File: config.mk
export PLATFORM = asap7
export DESIGN_NAME = traffic_light_monitor
export DESIGN_NICKNAME = d
export VERILOG_FILES = /design/src/rtl/traffic_pkg.sv /design/src/rtl/lamp_seq_checker.sv /design/src/rtl/traffic_light_monitor.sv
export SDC_FILE = /design/constraint.sdc
export NUM_CORES = 1
export LEC_CHECK = 0
export ABC_AREA = 1
export BUFFER_PORTS_ARGS = -buffer_cell BUFx2_ASAP7_75t_R
export CORE_AREA = 1 1 25.5 25.7
export CORNER = WC
export DETAILED_ROUTE_END_ITERATION = 8
export DIE_AREA = 0 0 26.5 26.7
export GPL_TIMING_DRIVEN = 0
export PLACE_DENSITY_LB_ADDON = 0.08
export SLEW_MARGIN = 10
export SYNTH_ARGS = -nofsm -noshare
export SYNTH_HDL_FRONTEND = slang
export SYNTH_HIERARCHICAL = 1
export SYNTH_MINIMUM_KEEP_SIZE = 0
export SYNTH_SLANG_ARGS = --single-unit
File: constraint.sdc
# times in ps, capacitances in fF
create_clock -name clk -period 3740 [get_ports clk]
set_input_delay 748 -clock clk [delete_from_list [all_inputs] [get_ports clk]]
set_output_delay 748 -clock clk [all_outputs]
set_load 2 [all_outputs]
File: src/rtl/traffic_pkg.sv
// traffic_pkg: lamp encoding, fault codes and lamp-index helpers shared by the traffic light
// monitor and its per-lamp sequence checkers.
package traffic_pkg;

    localparam logic [2:0] LAMP_RED   = 3'b100;
    localparam logic [2:0] LAMP_AMBER = 3'b010;
    localparam logic [2:0] LAMP_GREEN = 3'b001;

    localparam int unsigned NUM_LAMPS     = 16;
    localparam int unsigned LAMPS_PER_GRP = 4;
    localparam int unsigned IDX_F1        = 0;
    localparam int unsigned IDX_R1        = 4;
    localparam int unsigned IDX_L1        = 8;
    localparam int unsigned IDX_C1        = 12;

    localparam int unsigned GRP_F = IDX_F1 / LAMPS_PER_GRP;
    localparam int unsigned GRP_L = IDX_L1 / LAMPS_PER_GRP;
    localparam int unsigned GRP_C = IDX_C1 / LAMPS_PER_GRP;

    typedef enum logic [2:0] {
        FcNone       = 3'd0,
        FcIllegal    = 3'd1,
        FcConflict   = 3'd2,
        FcSkipAmber  = 3'd3,
        FcShortAmber = 3'd4,
        FcAmberGreen = 3'd5
    } fault_code_t;

    function automatic logic lamp_legal(input logic [2:0] v);
        return (v == LAMP_RED) || (v == LAMP_AMBER) || (v == LAMP_GREEN);
    endfunction

    // Approaches are numbered 0..3 (1..4 externally); 1<->3 and 2<->4 face each other.
    function automatic int unsigned opposing_approach(input int unsigned appr);
        return (appr + 2) % LAMPS_PER_GRP;
    endfunction

    // True when lamps a and b may never be green together.
    function automatic logic lamps_conflict(input int unsigned a, input int unsigned b);
        int unsigned grp_a;
        int unsigned grp_b;
        int unsigned app_a;
        int unsigned app_b;
        logic        veh_a;
        logic        veh_b;
        logic        res;
        grp_a = a / LAMPS_PER_GRP;
        grp_b = b / LAMPS_PER_GRP;
        app_a = a % LAMPS_PER_GRP;
        app_b = b % LAMPS_PER_GRP;
        veh_a = (grp_a != GRP_C);
        veh_b = (grp_b != GRP_C);
        res   = 1'b0;
        if (veh_a && veh_b && ((app_a % 2) != (app_b % 2))) res = 1'b1;
        if (grp_a == GRP_L && grp_b == GRP_F && opposing_approach(app_a) == app_b) res = 1'b1;
        if (grp_b == GRP_L && grp_a == GRP_F && opposing_approach(app_b) == app_a) res = 1'b1;
        if (veh_a != veh_b) res = 1'b1;
        return res;
    endfunction

endpackage

File: src/rtl/lamp_seq_checker.sv
// lamp_seq_checker: amber-duration counter and green/amber/red sequence check for one lamp.
module lamp_seq_checker
    import traffic_pkg::*;
#(
    parameter int unsigned MIN_AMBER = 3
) (
    input  logic        clk,
    input  logic        rst,
    input  logic [2:0]  i_cur,
    input  logic [2:0]  i_prv,
    input  logic        i_prv_valid,
    output fault_code_t o_code
);

    localparam int unsigned    CW      = $clog2(MIN_AMBER + 1);
    localparam logic [CW-1:0]  CNT_MAX = CW'(MIN_AMBER);

    // After each edge r_cnt holds the consecutive-amber run ending at i_prv.
    logic [CW-1:0] r_cnt;
    logic [CW-1:0] w_cnt_d;

    always_comb begin
        w_cnt_d = '0;
        if (i_cur == LAMP_AMBER) begin
            w_cnt_d = (r_cnt == CNT_MAX) ? r_cnt : r_cnt + 1'b1;
        end
    end

    always_ff @(posedge clk or negedge rst) begin
        if (!rst) begin
            r_cnt <= '0;
        end else begin
            r_cnt <= w_cnt_d;
        end
    end

    always_comb begin
        o_code = FcNone;
        if (i_prv_valid) begin
            if (i_prv == LAMP_GREEN && i_cur == LAMP_RED) begin
                o_code = FcSkipAmber;
            end else if (i_prv == LAMP_AMBER && i_cur == LAMP_GREEN) begin
                o_code = FcAmberGreen;
            end else if (i_prv == LAMP_AMBER && i_cur == LAMP_RED && r_cnt < CNT_MAX) begin
                o_code = FcShortAmber;
            end
        end
    end

endmodule

File: src/rtl/traffic_light_monitor.sv
// traffic_light_monitor: samples the 16 lamp outputs, latches the first safety violation.
// Define TLM_FAULT_COUNT_EN to add the saturating per-cycle violation counter fault_count.
module traffic_light_monitor
    import traffic_pkg::*;
#(
    parameter int unsigned MIN_AMBER = 3
) (
    input  logic        clk,
    input  logic        rst,
    input  logic [2:0]  f1,
    input  logic [2:0]  f2,
    input  logic [2:0]  f3,
    input  logic [2:0]  f4,
    input  logic [2:0]  r1,
    input  logic [2:0]  r2,
    input  logic [2:0]  r3,
    input  logic [2:0]  r4,
    input  logic [2:0]  l1,
    input  logic [2:0]  l2,
    input  logic [2:0]  l3,
    input  logic [2:0]  l4,
    input  logic [2:0]  c1,
    input  logic [2:0]  c2,
    input  logic [2:0]  c3,
    input  logic [2:0]  c4,
    input  logic        fault_clr,
    output logic        fault,
    output logic [2:0]  fault_code,
    output logic [3:0]  fault_lamp,
    output logic        flash_req
`ifdef TLM_FAULT_COUNT_EN
    ,
    output logic [15:0] fault_count
`endif
);

    logic [NUM_LAMPS-1:0][2:0] w_lamp_in;
    logic [NUM_LAMPS-1:0][2:0] r_cur;
    logic [NUM_LAMPS-1:0][2:0] r_prv;
    logic                      r_sampled;
    logic                      r_prv_valid;
    logic                      r_fault;
    fault_code_t               r_fault_code;
    logic [3:0]                r_fault_lamp;

    logic [NUM_LAMPS-1:0]      w_green;
    logic [NUM_LAMPS-1:0]      w_illegal;
    logic [NUM_LAMPS-1:0]      w_conf_low;
    fault_code_t               w_seq_code  [NUM_LAMPS];
    fault_code_t               w_lamp_code [NUM_LAMPS];
    fault_code_t               w_det_code;
    logic [3:0]                w_det_lamp;

    assign w_lamp_in = {c4, c3, c2, c1, l4, l3, l2, l1, r4, r3, r2, r1, f4, f3, f2, f1};

    // r_prv only holds a real sample once two edges have passed since reset.
    always_ff @(posedge clk or negedge rst) begin
        if (!rst) begin
            r_cur       <= {NUM_LAMPS{LAMP_RED}};
            r_prv       <= {NUM_LAMPS{LAMP_RED}};
            r_sampled   <= 1'b0;
            r_prv_valid <= 1'b0;
        end else begin
            r_cur       <= w_lamp_in;
            r_prv       <= r_cur;
            r_sampled   <= 1'b1;
            r_prv_valid <= r_sampled;
        end
    end

    for (genvar g = 0; g < NUM_LAMPS; g++) begin : g_lamp
        lamp_seq_checker #(
            .MIN_AMBER (MIN_AMBER)
        ) u_seq_chk (
            .clk         (clk),
            .rst         (rst),
            .i_cur       (r_cur[g]),
            .i_prv       (r_prv[g]),
            .i_prv_valid (r_prv_valid),
            .o_code      (w_seq_code[g])
        );
    end

    always_comb begin
        w_green     = '0;
        w_illegal   = '0;
        w_conf_low  = '0;
        w_lamp_code = '{default: FcNone};
        w_det_code  = FcNone;
        w_det_lamp  = '0;
        for (int unsigned i = 0; i < NUM_LAMPS; i++) begin
            w_green[i]   = (r_cur[i] == LAMP_GREEN);
            w_illegal[i] = !lamp_legal(r_cur[i]);
        end
        // Flag only the lower index of each conflicting pair.
        for (int unsigned i = 0; i < NUM_LAMPS; i++) begin
            for (int unsigned j = i + 1; j < NUM_LAMPS; j++) begin
                if (w_green[i] && w_green[j] && lamps_conflict(i, j)) w_conf_low[i] = 1'b1;
            end
        end
        for (int unsigned i = 0; i < NUM_LAMPS; i++) begin
            w_lamp_code[i] = w_illegal[i]  ? FcIllegal  :
                             w_conf_low[i] ? FcConflict : w_seq_code[i];
        end
        // Descending scan with <= leaves the lowest code, ties broken by lowest index.
        for (int i = int'(NUM_LAMPS) - 1; i >= 0; i--) begin
            if (w_lamp_code[i] != FcNone &&
                (w_det_code == FcNone || w_lamp_code[i] <= w_det_code)) begin
                w_det_code = w_lamp_code[i];
                w_det_lamp = 4'(i);
            end
        end
    end

    always_ff @(posedge clk or negedge rst) begin
        if (!rst) begin
            r_fault      <= 1'b0;
            r_fault_code <= FcNone;
            r_fault_lamp <= '0;
        end else if (w_det_code != FcNone && (!r_fault || fault_clr)) begin
            r_fault      <= 1'b1;
            r_fault_code <= w_det_code;
            r_fault_lamp <= w_det_lamp;
        end else if (fault_clr) begin
            r_fault      <= 1'b0;
            r_fault_code <= FcNone;
            r_fault_lamp <= '0;
        end
    end

    assign fault      = r_fault;
    assign fault_code = r_fault_code;
    assign fault_lamp = r_fault_lamp;
    assign flash_req  = r_fault;

`ifdef TLM_FAULT_COUNT_EN
    logic [15:0] r_fault_count;

    always_ff @(posedge clk or negedge rst) begin
        if (!rst) begin
            r_fault_count <= '0;
        end else if (w_det_code != FcNone && r_fault_count != 16'hFFFF) begin
            r_fault_count <= r_fault_count + 16'd1;
        end
    end

    assign fault_count = r_fault_count;
`endif

endmodule

-- Yosys cells after proc, flatten, opt, wreduce, memory -nomap -nowiden
Index checks and enable logic that the tools add are counted.
- add/subtract/negate cells: 16
- magnitude comparators: 31
- equal/unequal tests: 112
- muxes and demuxes: 250
- reduce and logical (&&, ||, !) cells: 250
- operator list (operator ; count):
    2-to-1 mux 3 bit ; 110
    logical AND 1 bit ; 168
    equality test 3 x 1 -> 1 bit, second input constant ; 32
    equality test 3 x 2 -> 1 bit, second input constant ; 32
    2-to-1 mux 1 bit ; 90
    2-to-1 mux 4 bit ; 18
    2-to-1 mux 2 bit ; 32
    nonzero test 3 bit ; 17
    equality test 3 bit, second input constant ; 16
    logical OR 1 bit ; 48
    less-or-equal comparator 3 bit ; 15
    logical NOT 3 bit ; 15
    adder 2 x 1 -> 2 bit, second input constant ; 16
    equality test 2 bit, second input constant ; 16
    less-than comparator 2 bit, second input constant ; 16
    != test 2 bit, second input constant ; 16
    nonzero test 2 bit ; 1
    logical NOT 1 bit ; 1
- register bits after elaboration: 138
- input bits: 51
- output and inout bits: 9
- logic and storage cells: 712

-- Depth between registers and ports, before layout
Gate-level depths: netlist of the first run.
- word-level depth: 73
- mapped depth: 92
- gate-level depth less buffers: 90

-- By module
Netlist of the first run, hierarchy kept.
- by module, submodules not included (module ; times used ; cells each ; area each (µm²) ; seq. area each (µm²)):
    traffic_light_monitor ; 1 ; 1114 ; 127.969 ; 40.182
    lamp_seq_checker at g_lamp[10].u_seq_chk ... ; 15 ; 31 ; 3.499 ; 0.758
    lamp_seq_checker at g_lamp[0].u_seq_chk ; 1 ; 31 ; 3.514 ; 0.758

-- Worst setup path before layout of the first run
OpenSTA, ideal clock, no wires.
- path kind: register -> register
- start point: register r_prv_valid
- end point: register r_fault_lamp[0], in the netlist fault_lamp[0]
- setup time: 38.5 ps
- arrival: 3360.3 ps
- required time: 3701.5 ps
- path slack: 341.3 ps
- stages on the path, launching flop included: 84
- buffers on the path: 1
- clock period less this slack: 3398.7 ps
- cell sequence: DFFASRHQNx1 -> INVx1 -> OA21x2 -> NAND2x1 -> AOI21x1 -> OA21x2 -> INVx2 -> NOR2x1 -> INVx1 -> AOI21x1 -> NOR2x1 -> NOR2x1 -> INVx1 -> OAI21x1 -> AOI21x1 -> NOR2x2 -> INVx3 -> NAND2x2 -> (+48 left out) -> INVx1 -> OAI21x1 -> AOI21x1 -> OAI21x1 -> INVx1 -> AND3x1 -> OAI21x1 -> OAI21x1 -> NOR2x1 -> NOR2x1 -> OAI21x1 -> AOI21x1 -> NAND2x1 -> NAND2x1 -> INVx1 -> AOI21x1 -> OAI21x1 -> OAI21x1
- RTL lines (what ; RTL line ; text):
    start: declaration ; traffic_light_monitor.sv:41 ; logic r_prv_valid;
    start signal: assignment ; traffic_light_monitor.sv:67 ; r_prv_valid <= r_sampled;
    end signal: assignment ; traffic_light_monitor.sv:123 ; r_fault_lamp <= w_det_lamp;
    end: declaration ; traffic_light_monitor.sv:44 ; logic [3:0] r_fault_lamp;

==> summary.md, run 1 <==
| Metric | Value |
|---|---|
| Status | finished, final reports clean |
| Clk slew on worst S/H paths | approximately 20 ps |
| Cell Area, Synth | approximately 180 um2 |
| Clk sinks | around 140 |
| Max FO, Critical Path | 18 |
| Combinational power share | 0.405 |
| CTS Buf Count | 17 |
| Hold Path Depth | 1 |
| Worst setup endpoint | fault_lamp[3]$_DFFE_PN0P_ |
| NetSw | around 0.00005 W |
| Dpl cell area | 201 um2 |
| Most used cell, CP | OAI21x1 |
| Critical path's slowest cell | DFFASRHQNx1 |
| Fin. max-slew vios | 0 |
| Worst path arrival time | 3547 ps |
| DR pass1 iterations | 3 |
| H-tree levels | 4 |
| Critical R2R Capture | fault_lamp[3]$_DFFE_PN0P_ |
| Layout cell share with drive strength beyond 1 | 0.262 |
| Pint | roughly 0.000072 W |
| Total chip power | about 0.00013 W |
| Syn_area_per_cell | between 0.1 and 0.15 um2 |
| Leakage | about 2200 nW |
| Clock Skews | between 10 and 15 ps |
| Starting density of the core | 0.306 |
| Num ports | 60 |
| Postcts setup bufs | 0 |
| Cts hold-fix bufs | 0 |
| Slowest cell delay on critical path | a little under 100 ps |
| Fin crit period | ~3500 ps |
| Synth Instances | between 1,500 and 2,000 |
| Post-synth top flop | DFFASRHQNx1 |
| # DRC | 0 |
| Root buf cell | BUFx8 |
| ANT cells | 0 |
| Final cycle utilization of the critical path | 0.927 |
| Area grow syn2layout | 13.2% |
| Sequential power share | 0.233 |
| Min Hold Slack | between 60 and 70 ps |
| Post-synth top area share | 0.284 |
| Top cells by area, synth | DFFASRHQNx1, OAI21x1, NOR2x1 |
| PwrDens | around 600 nW/um2 |
| Switch share | 0.408 |
| Routability cong. | 0.538 |
| R2R Path Start | r_prv_valid$_DFF_PN0_ |
| Worst Setup SP | r_prv_valid$_DFF_PN0_ |
| Slew headroom | 0.532 |
| Hpwl dp | ~2800 um |
| Fmax | just under 300 MHz |
| Skew-Pair Late Insertion Delay | 123 ps |
| Distinct cells, synth | 32 |
| Via density | 6.03 |
| CTS tree | built |
| Endpoints failing hold | 0 |
| Global Route Usage Sum | 0.0614 |
| Worst vdd ir | between 0.2 and 0.3 mV |
| Async set-reset flop share out of synthesis | 1.00 |
| CTS resizes | 0 |
| Post-synthesis register bit count | between 100 and 150 |
| Max Cap Violations | 0 |
| Die Area | around 710 um2 |
| DR vias | between 10,000 and 15,000 |
| Grt ovf | 0 |
| Synth area leader | DFFASRHQNx1 |
| Slew at the pin closest to its max-slew limit | around 150 ps |
| Die X | 26.5 um |
| Final Cell Area | ~210 um2 |
| Kind of launch point of the worst setup path | flop |
| Clock share of power | 0.362 |
| # nets final | ~1,900 |
| Commonest cells after routing, fill and taps aside | INVx1, NOR2x1, NAND2x1 |
| Hold path start | r_sampled$_DFF_PN0_ |
| Crit Path Category | flop to flop |
| Post-route ant nets | 0 |
| Largest net degree at the start of global routing | 50 |
| Hold crit path type | flop to flop |
| PortBufs | between 50 and 60 |
| Final setup violation count | 0 |
| Die H | between 20 and 30 um |
| Std-Cell Rows | 91 |
| Post-Route WL | between 3000 and 4000 um |
| Number of global-route vias before repair | between 10,000 and 15,000 |
| Commonest non-fill, non-tap cell in the layout | INVx1 |
| R2R Setup Slk | around 270 ps |
| First-pass GRT wire length | between 5000 and 6000 um |
| Total number of yosys warnings | 48 |
| Drt wl/cell | roughly 1.7 um |
| Core Region | 601 um2 |
| Register area share after synthesis | 0.284 |
| Worst setup EP type | flop |
| FF-to-FF path depth | 85 |
| Core Util, Final | 0.346 |
| Worst endpoint required time | roughly 3800 ps |
| RSZ-0062 raised after global routing | no |
| CTS max path bufs | 2 |
| DRT iter0 DRCs | about 110 |
## through the flow
stage	instances	setup WS (ps)	setup TNS [ps]
after global placement	1973	-209	-1603
after detailed placement	1977	253	0
after global routing	2008	46.0	0
after floorplan	1732	341	0
after CTS	2008	230	0
final	2008	274	0
## kinds of logic (layout without fill, tap and decap cells)
logic type	after synthesis	after routing	share of synthesized area
DFF	138	138	0.284
AOI/OAI and AO/OA	387	387	0.237
buffers and inverters	467	561	0.125
other	17	139	0.00404
and+or+nand+nor	601	601	0.350
## Yosys cell counts (30+ instances only)
cell type    number
INVx1           323
OA21x2           75
AO21x1           33
NAND2x2          87
AOI21x1         106
NOR2x1          164
DFFASRHQNx1     138
OAI21x1         158
NAND2x1         163
AND3x1           58
AND2x2           30
INVx2           118
## power groups by stage
stage / Clock (W) / Combinational, W / Sequential, W
detailed placement: 0 / 0.0000515 / 0.0000299
global placement: 0 / 0.0000512 / 0.0000300
CTS: 0.0000469 / 0.0000515 / 0.0000294
floorplan: 0 / 0.0000445 / 0.0000297
finish: 0.0000455 / 0.0000509 / 0.0000294
global route: 0.0000481 / 0.0000542 / 0.0000295
## worst max-delay path, delay by kind of cell, from the launching register on
kind                   cells  cell delay (ps)
AOI/OAI and AO/OA         42             1879
and+or+nand+nor           29              978
buffers and inverters     14              427
DFF                        1               96
## flip-flops by register name, indices dropped and copies added, names as in the netlist
name and count:
fault 1, r_prv_valid 1, fault_lamp 4, g_lamp.u_seq_chk/r_cnt 32
fault_code 3, r_cur 48, r_sampled 1, r_prv 48
## area by class of cell
cell class                      instances  area, um2
Buffer                                  6      0.525
Clock buffer                           19       5.72
Clock inverter                         12       1.92
Fill cell                            3070        393
Inverter                              461       22.5
Multi-Input combinational cell        988        108
Sequential cell                       138       52.3
Tap cell                              182       5.31
Tie cell                              139       6.08
Timing Repair Buffer                   63       5.92
## how the worst min path moves through the flow
stage / end / slack, ps
after floorplan: r_prv_valid$_DFF_PN0_ / 67
after global placement: r_prv_valid$_DFF_PN0_ / 67
after detailed placement: r_prv_valid$_DFF_PN0_ / 68
after CTS: r_prv_valid$_DFF_PN0_ / 68
after global routing: r_prv_valid$_DFF_PN0_ / 72
final: r_prv_valid$_DFF_PN0_ / 67
## layer usage
layer / wire [um] / GRT usage
M2: 1550 / 0.149
M3: 1630 / 0.119
M4: 115 / 0.0170
M5: 59 / 0.0152
M6: 0 / 0
M7: 0 / 0
(Power assumes the default switching activity.)
==> inputs of run 2 (changes only) <==
--- a/config.mk
+++ b/config.mk
@@ -13,6 +13,7 @@
 export DIE_AREA = 0 0 26.5 26.7
 export GPL_TIMING_DRIVEN = 0
 export PLACE_DENSITY_LB_ADDON = 0.08
+export REMOVE_ABC_BUFFERS = 1
 export SLEW_MARGIN = 10
 export SYNTH_ARGS = -nofsm -noshare
 export SYNTH_HDL_FRONTEND = slang
==> run 2 against run 1 <==
  * Power decreased by 0.13%
  * Maximum frequency decreased by 0.76%
  * Final cell count about the same
  * Clock-buffer cell count increased by 1
  * Sequential power about the same
  * Sequential share of layout area about the same
  * Sequential cell count unchanged
  * Worst setup slack got worse by 27 ps
  * Design area about the same
  * Combinational power about the same
  * Clock power about the same
  * Non-clock buffer count decreased by 2
  * Critical endpoint unchanged
  * Highest routed layer unchanged
==> summary.md, run 2 (same netlist as run 1, synthesis figures left out) <==
| Metric | Value |
|---|---|
| Status | finished, final reports clean |
| Via density | 5.94 (-1.4%) |
| Grt ovf | 0 (unchanged) |
| DR vias | 11,900 (-1.4%) |
| ANT cells | 0 (unchanged) |
| M3 wire length | 1640 um (+0.43%) |
| Fmax | 286 MHz (-0.76%) |
| Global Route Usage Sum | 0.0622 (+0.000810) |
| Final cycle utilization of the critical path | 0.934 (+0.00710) |
| Final setup violation count | 0 (unchanged) |
| Clk sinks | 138 (unchanged) |
| Std-Cell Rows | 91 (unchanged) |
| R2R Setup Slk | 247 ps (-27 ps) |
| RSZ-0062 raised after global routing | no |
| CTS tree | built |
| PwrDens | 603 nW/um2 (-0.13%) |
| R2R Path Start | r_cur[43]$_DFF_PN0_ |
| Layout cell share with drive strength beyond 1 | 0.262 (-0.000404) |
| First-pass GRT wire length | 5680 um (+1.1%) |
| Kind of launch point of the worst setup path | flop |
| # nets final | 1,863 (-0.11%) |
| Total chip power | 0.000126 W (-0.13%) |
| Fin crit period | 3493 ps (+26.6 ps) |
| Routability cong. | 0.538 (about the same) |
| Place WS | 195 ps (-58.5 ps) |
| Worst Setup SP | r_cur[43]$_DFF_PN0_ |
| PortBufs | 59 (unchanged) |
| Core Region | 601 um2 (unchanged) |
| Clock Skews | 12.9 ps (+0.754 ps) |
| Fin. max-slew vios | 0 (unchanged) |
| Die H | 26.7 um (unchanged) |
| Num ports | 60 (unchanged) |
| Worst vdd ir | 0.316 mV (+10%) |
| Worst path arrival time | 3574 ps (+27 ps) |
| Routed length on M2 | 1570 um (+1.2%) |
| Setup TNS | 0 ps (unchanged) |
| Critical R2R Capture | fault_lamp[3]$_DFFE_PN0P_ |
| Root buf cell | BUFx8 |
| Most used cell, CP | OAI21x1 |
| Hpwl dp | 2820 um (-0.51%) |
| CTS Buf Count | 17 (unchanged) |
| H-tree levels | 4 (unchanged) |
| Biggest regs | r_cur x48, r_prv x48, g_lamp.u_seq_chk/r_cnt x32 |
| Post-route ant nets | 0 (unchanged) |
| Slowest cell delay on critical path | 125 ps (+29 ps) |
| Starting density of the core | 0.306 (unchanged) |
| Slew headroom | 0.402 (-0.130) |
| M4 Routed Length | 105 um (-8.7%) |
| Endpoints failing hold | 0 (unchanged) |
| Commonest non-fill, non-tap cell in the layout | INVx1 |
| Die X | 26.5 um (unchanged) |
| Post-Route WL | 3380 um (+0.45%) |
| Area grow syn2layout | 13.2% (about the same) |
| Final setup margin | 247 ps (-26.6 ps) |
| Leakage | 2170 nW (-0.33%) |
| Max FO, Critical Path | 12 (-6) |
| FF-to-FF path depth | 86 (+1.2%) |
| Largest net degree at the start of global routing | 57 (+14%) |
| Worst setup endpoint | fault_lamp[3]$_DFFE_PN0P_ |
| Critical path's slowest cell | DFFASRHQNx1 |
| Clk slew on worst S/H paths | 21 ps (about the same) |
| CTS max path bufs | 2 (unchanged) |
| Slew at the pin closest to its max-slew limit | 191 ps (+41.6 ps) |
| Skew-Pair Late Insertion Delay | 124 ps (about the same) |
| Hold crit path type | flop to flop |
| Worst endpoint required time | 3822 ps (about the same) |
| Max Cap Violations | 0 (unchanged) |
| Drt wl/cell | 1.68 um (+0.50%) |
| Commonest cells after routing, fill and taps aside | INVx1, NOR2x1, NAND2x1 |
| DR pass1 iterations | 4 (+1) |
| DRT iter0 DRCs | 155 (+48%) |
| Number of global-route vias before repair | 11,800 (+1.6%) |
| Die Area | 708 um2 (unchanged) |
| Worst setup EP type | flop |
| Crit Path Category | flop to flop |
| # DRC | 0 (unchanged) |
-- run 2: report_power, final --
| part | total, W | switching, W | internal (W) | leakage, nW |
|---|---|---|---|---|
| Clock | 0.0000456 | 0.0000178 | 0.0000276 | 147 |
| Combinational | 0.0000507 | 0.0000322 | 0.0000168 | 1700 |
| Sequential | 0.0000294 | 0.00000129 | 0.0000278 | 322 |
-- run 2: what timing repair did --
| item | 4_1_cts | 5_1_grt |
|---|---|---|
| setup buffers | 0 | 4 |
| hold buffers | 0 | 0 |
| endpoints found under the setup margin | 0 | 8 |
| resized for setup | 0 | 0 |
-- run 2: worst min path at each step --
stage                              startpoint               endpoint  cells after the start
after global routing      r_sampled$_DFF_PN0_  r_prv_valid$_DFF_PN0_                      1
after global placement    r_sampled$_DFF_PN0_  r_prv_valid$_DFF_PN0_                      1
after CTS                 r_sampled$_DFF_PN0_  r_prv_valid$_DFF_PN0_                      1
final                     r_sampled$_DFF_PN0_  r_prv_valid$_DFF_PN0_                      1
after detailed placement  r_sampled$_DFF_PN0_  r_prv_valid$_DFF_PN0_                      1
after floorplan           r_sampled$_DFF_PN0_  r_prv_valid$_DFF_PN0_                      1
-- run 2: final cells by class --
cell class	instances	area, um2
fill	3141	393
multi-input combinational	988	108
sequential	138	52.3
inverter	461	22.5
timing repair buffer	67	6.21
tie	139	6.08
clock buffer	20	5.76
tap	182	5.31
clock inverter	12	2.13
-- run 2: per-layer routing --
metal,vias to the layer above,track usage,part of all wire
M7,-,0,0
M6,0,0,0
M5,0,0.0161,0.018
M4,45,0.0162,0.031
M3,176,0.123,0.49
M2,6545,0.149,0.46
M1,5163,-,-
-- run 2: per-stage QoR --
| stage | hold WS (ps) | cell area (um2) | cells | util |
|---|---|---|---|---|
| after global routing | 68.3 | 208 | 2007 | 0.346 |
| after detailed placement | 69.0 | 200 | 1971 | 0.333 |
| after global placement | 67.2 | 198 | 1967 | 0.330 |
| final | 65.2 | 208 | 2007 | 0.346 |
| after floorplan | 67.2 | 189 | 1726 | - |
| after CTS | 67.9 | 208 | 2003 | 0.346 |
-- run 2: critical path: cells and delay by family, from the launching register on --
family / cells / cell delay, ps
AND/OR/NAND/NOR: 32 / 1060
buffers and inverters: 15 / 446
AO/OA/AOI/OAI: 39 / 1795
flip-flops: 1 / 125
==> inputs of run 3 (changes only) <==
--- a/config.mk
+++ b/config.mk
@@ -7,13 +7,12 @@
 export LEC_CHECK = 0
 export ABC_AREA = 1
 export BUFFER_PORTS_ARGS = -buffer_cell BUFx2_ASAP7_75t_R
-export CORE_AREA = 1 1 25.5 25.7
+export CORE_AREA = 1 1 20.3 20.5
 export CORNER = WC
 export DETAILED_ROUTE_END_ITERATION = 8
-export DIE_AREA = 0 0 26.5 26.7
+export DIE_AREA = 0 0 21.3 21.5
 export GPL_TIMING_DRIVEN = 0
 export PLACE_DENSITY_LB_ADDON = 0.08
-export REMOVE_ABC_BUFFERS = 1
 export SLEW_MARGIN = 10
 export SYNTH_ARGS = -nofsm -noshare
 export SYNTH_HDL_FRONTEND = slang
==> run 3 against run 2 <==
  * Maximum frequency grew 2.2%
  * Sequential power is essentially flat
  * Worst setup slack gained 77 ps
==> summary.md, run 3 (same netlist as run 1, synthesis figures left out) <==
| Metric | Value |
|---|---|
| First-pass GRT wire length | 5070 um (-11%) |
| Global Route Usage Sum | 0.0826 (+0.0204) |
| CTS resizes | 0 (unchanged) |
| CTS tree | built |
| Fmax | 293 MHz (+2.2%) |
| Leakage | 2130 nW (-1.8%) |
| Via density | 6.12 (+3.0%) |
| Placed cells | 1,937 (-1.7%) |
| Worst setup EP type | flop |
| # DRC | 0 (unchanged) |
| Switch share | 0.428 (+0.0197) |
| Most used cell, CP | OAI21x1 |
| PwrDens | 554 nW/um2 (-8.2%) |
| Slowest cell delay on critical path | 124 ps (about the same) |
| Sequential power share | 0.258 (+0.024) |
| Core Util, Final | 0.556 (+0.210) |
| CTS max path bufs | 2 (unchanged) |
| DR vias | 12,100 (+1.1%) |
| Clk slew on worst S/H paths | 24 ps (+4 ps) |
| Crit Path Category | flop to flop |
| Clk sinks | 138 (unchanged) |
| Commonest non-fill, non-tap cell in the layout | INVx1 |
| Num ports | 60 (unchanged) |
| # nets final | 1,865 (+0.11%) |
| RSZ-0062 raised after global routing | no |
| Fin. max-slew vios | 0 (unchanged) |
| Biggest regs | r_cur x48, r_prv x48, g_lamp.u_seq_chk/r_cnt x32 |
| CTS Buf Count | 17 (unchanged) |
| Final cycle utilization of the critical path | 0.913 (-0.0205) |
| Starting density of the core | 0.499 (+0.193) |
| Root buf cell | BUFx4 |
| Worst vdd ir | 0.257 mV (-19%) |
| Post-Route WL | 2920 um (-14%) |
| Core Region | 369 um2 (-39%) |
| Filler-free cell count of the finished design | 1,969 (-1.9%) |
| ANT cells | 0 (unchanged) |
| Fin crit period | 3416 ps (-76.8 ps) |
| Max Cap Violations | 0 (unchanged) |
| Routed length on M2 | 1300 um (-17%) |
| Slew headroom | 0.542 (+0.139) |
| Critical path's slowest cell | DFFASRHQNx1 |
| Number of global-route vias before repair | 11,600 (-1.7%) |
| Endpoints failing hold | 0 (unchanged) |
| Dpl cell area | 199 um2 (-0.32%) |
| Setup TNS | 0 ps (unchanged) |
| Hpwl dp | 2490 um (-12%) |
| Skew-Pair Late Insertion Delay | 129 ps (+5 ps) |
| M4 Routed Length | 116 um (+10%) |
| Worst endpoint required time | 3833 ps (+12 ps) |
| DR pass1 iterations | 4 (unchanged) |
| Max FO, Critical Path | 10 (-2) |
| Cts hold-fix bufs | 0 (unchanged) |
| Std-Cell Rows | 71 (-22%) |
| Status | finished, final reports clean |
| Clock Skews | 7.76 ps (-5.11 ps) |
| Hold crit path type | flop to flop |
| DRT iter0 DRCs | 219 (+41%) |
| Die X | 21.3 um (-20%) |
| Place WS | 326 ps (+131 ps) |
| H-tree levels | 4 (unchanged) |
| Clock share of power | 0.296 (-0.067) |
| Combinational power share | 0.446 (+0.043) |
| Routability cong. | 0.574 (+6.6%) |
| Post-route ant nets | 0 (unchanged) |
| Area grow syn2layout | 11.4% |
| Worst path arrival time | 3509 ps (-65 ps) |
| R2R Setup Slk | 324 ps (+77 ps) |
| Pint | 0.0000628 W (-13%) |
| Grt ovf | 0 (unchanged) |
| Kind of launch point of the worst setup path | flop |
| Final Cell Area | 205 um2 (-1.6%) |
| Slew at the pin closest to its max-slew limit | 147 ps (-44.6 ps) |
| NetSw | 0.0000485 W (-5.3%) |
| Die Area | 458 um2 (-35%) |
| Commonest cells after routing, fill and taps aside | INVx1, NOR2x1, NAND2x1 |
| Drt wl/cell | 1.48 um (-12%) |
| PortBufs | 59 (unchanged) |
| Final setup violation count | 0 (unchanged) |
| Final setup margin | 324 ps (+76.8 ps) |
| Largest net degree at the start of global routing | 55 (-3.5%) |
| Die H | 21.5 um (-19%) |
| Layout cell share with drive strength beyond 1 | 0.263 (+0.000808) |
| M3 wire length | 1440 um (-12%) |
| Postcts setup bufs | 0 (unchanged) |
run 3: stage by stage:
step | power (W) | hold WS [ps]
2_1_floorplan | 0.0000742 | 67.2
6_report | 0.000113 | 69.6
4_1_cts | 0.000115 | 70.3
3_5_place_dp | 0.0000806 | 70.5
3_3_place_gp | 0.0000803 | 67.2
5_1_grt | 0.000119 | 72.3
run 3: power groups by stage:
stage	registers, W	clock network [W]	logic, W
finish	0.0000293	0.0000336	0.0000506
global route	0.0000294	0.0000357	0.0000535
CTS	0.0000293	0.0000344	0.0000508
detailed placement	0.0000299	0	0.0000507
global placement	0.0000300	0	0.0000503
floorplan	0.0000297	0	0.0000445
run 3: area by class of cell:
cell class              count  area (um2)
multi-input cells         988         108
inverters                 461        22.5
fillers                  2136         164
plain buffers               6       0.525
flip-flops and latches    138        52.3
repair buffers             63        5.92
clock buffers              19        3.75
clock inverters            13        1.78
well taps                 142        4.14
tie cells                 139        6.08
run 3: worst paths after layout:
check,end,from,cells past startpoint
setup / recovery,fault_lamp[1]$_DFFE_PN0P_,r_cur[43]$_DFF_PN0_,84
hold / removal,r_prv_valid$_DFF_PN0_,r_sampled$_DFF_PN0_,1
setup reg to reg,fault_lamp[1]$_DFFE_PN0P_,r_cur[43]$_DFF_PN0_,84
hold reg to reg,r_prv_valid$_DFF_PN0_,r_sampled$_DFF_PN0_,1
max in group asynchronous,r_cur[32]$_DFF_PN1_,rst,2
min in group asynchronous,r_cur[13]$_DFF_PN0_,rst,1
run 3: worst max-delay path, delay by kind of cell, from the launching register on:
| family | cells | cell delay [ps] |
|---|---|---|
| AO/OA/AOI/OAI | 42 | 1861 |
| AND/OR/NAND/NOR | 30 | 1004 |
| buffers and inverters | 12 | 366 |
| flip-flops | 1 | 124 |
run 3: layer usage:
layer / part of all wire / GRT usage / vias to the layer above
M5: 0.021 / 0.0213 / 0
M6: 0 / 0 / 0
M3: 0.49 / 0.163 / 241
M4: 0.040 / 0.0186 / 46
M1: - / - / 5165
M7: 0 / 0 / -
M2: 0.45 / 0.200 / 6606
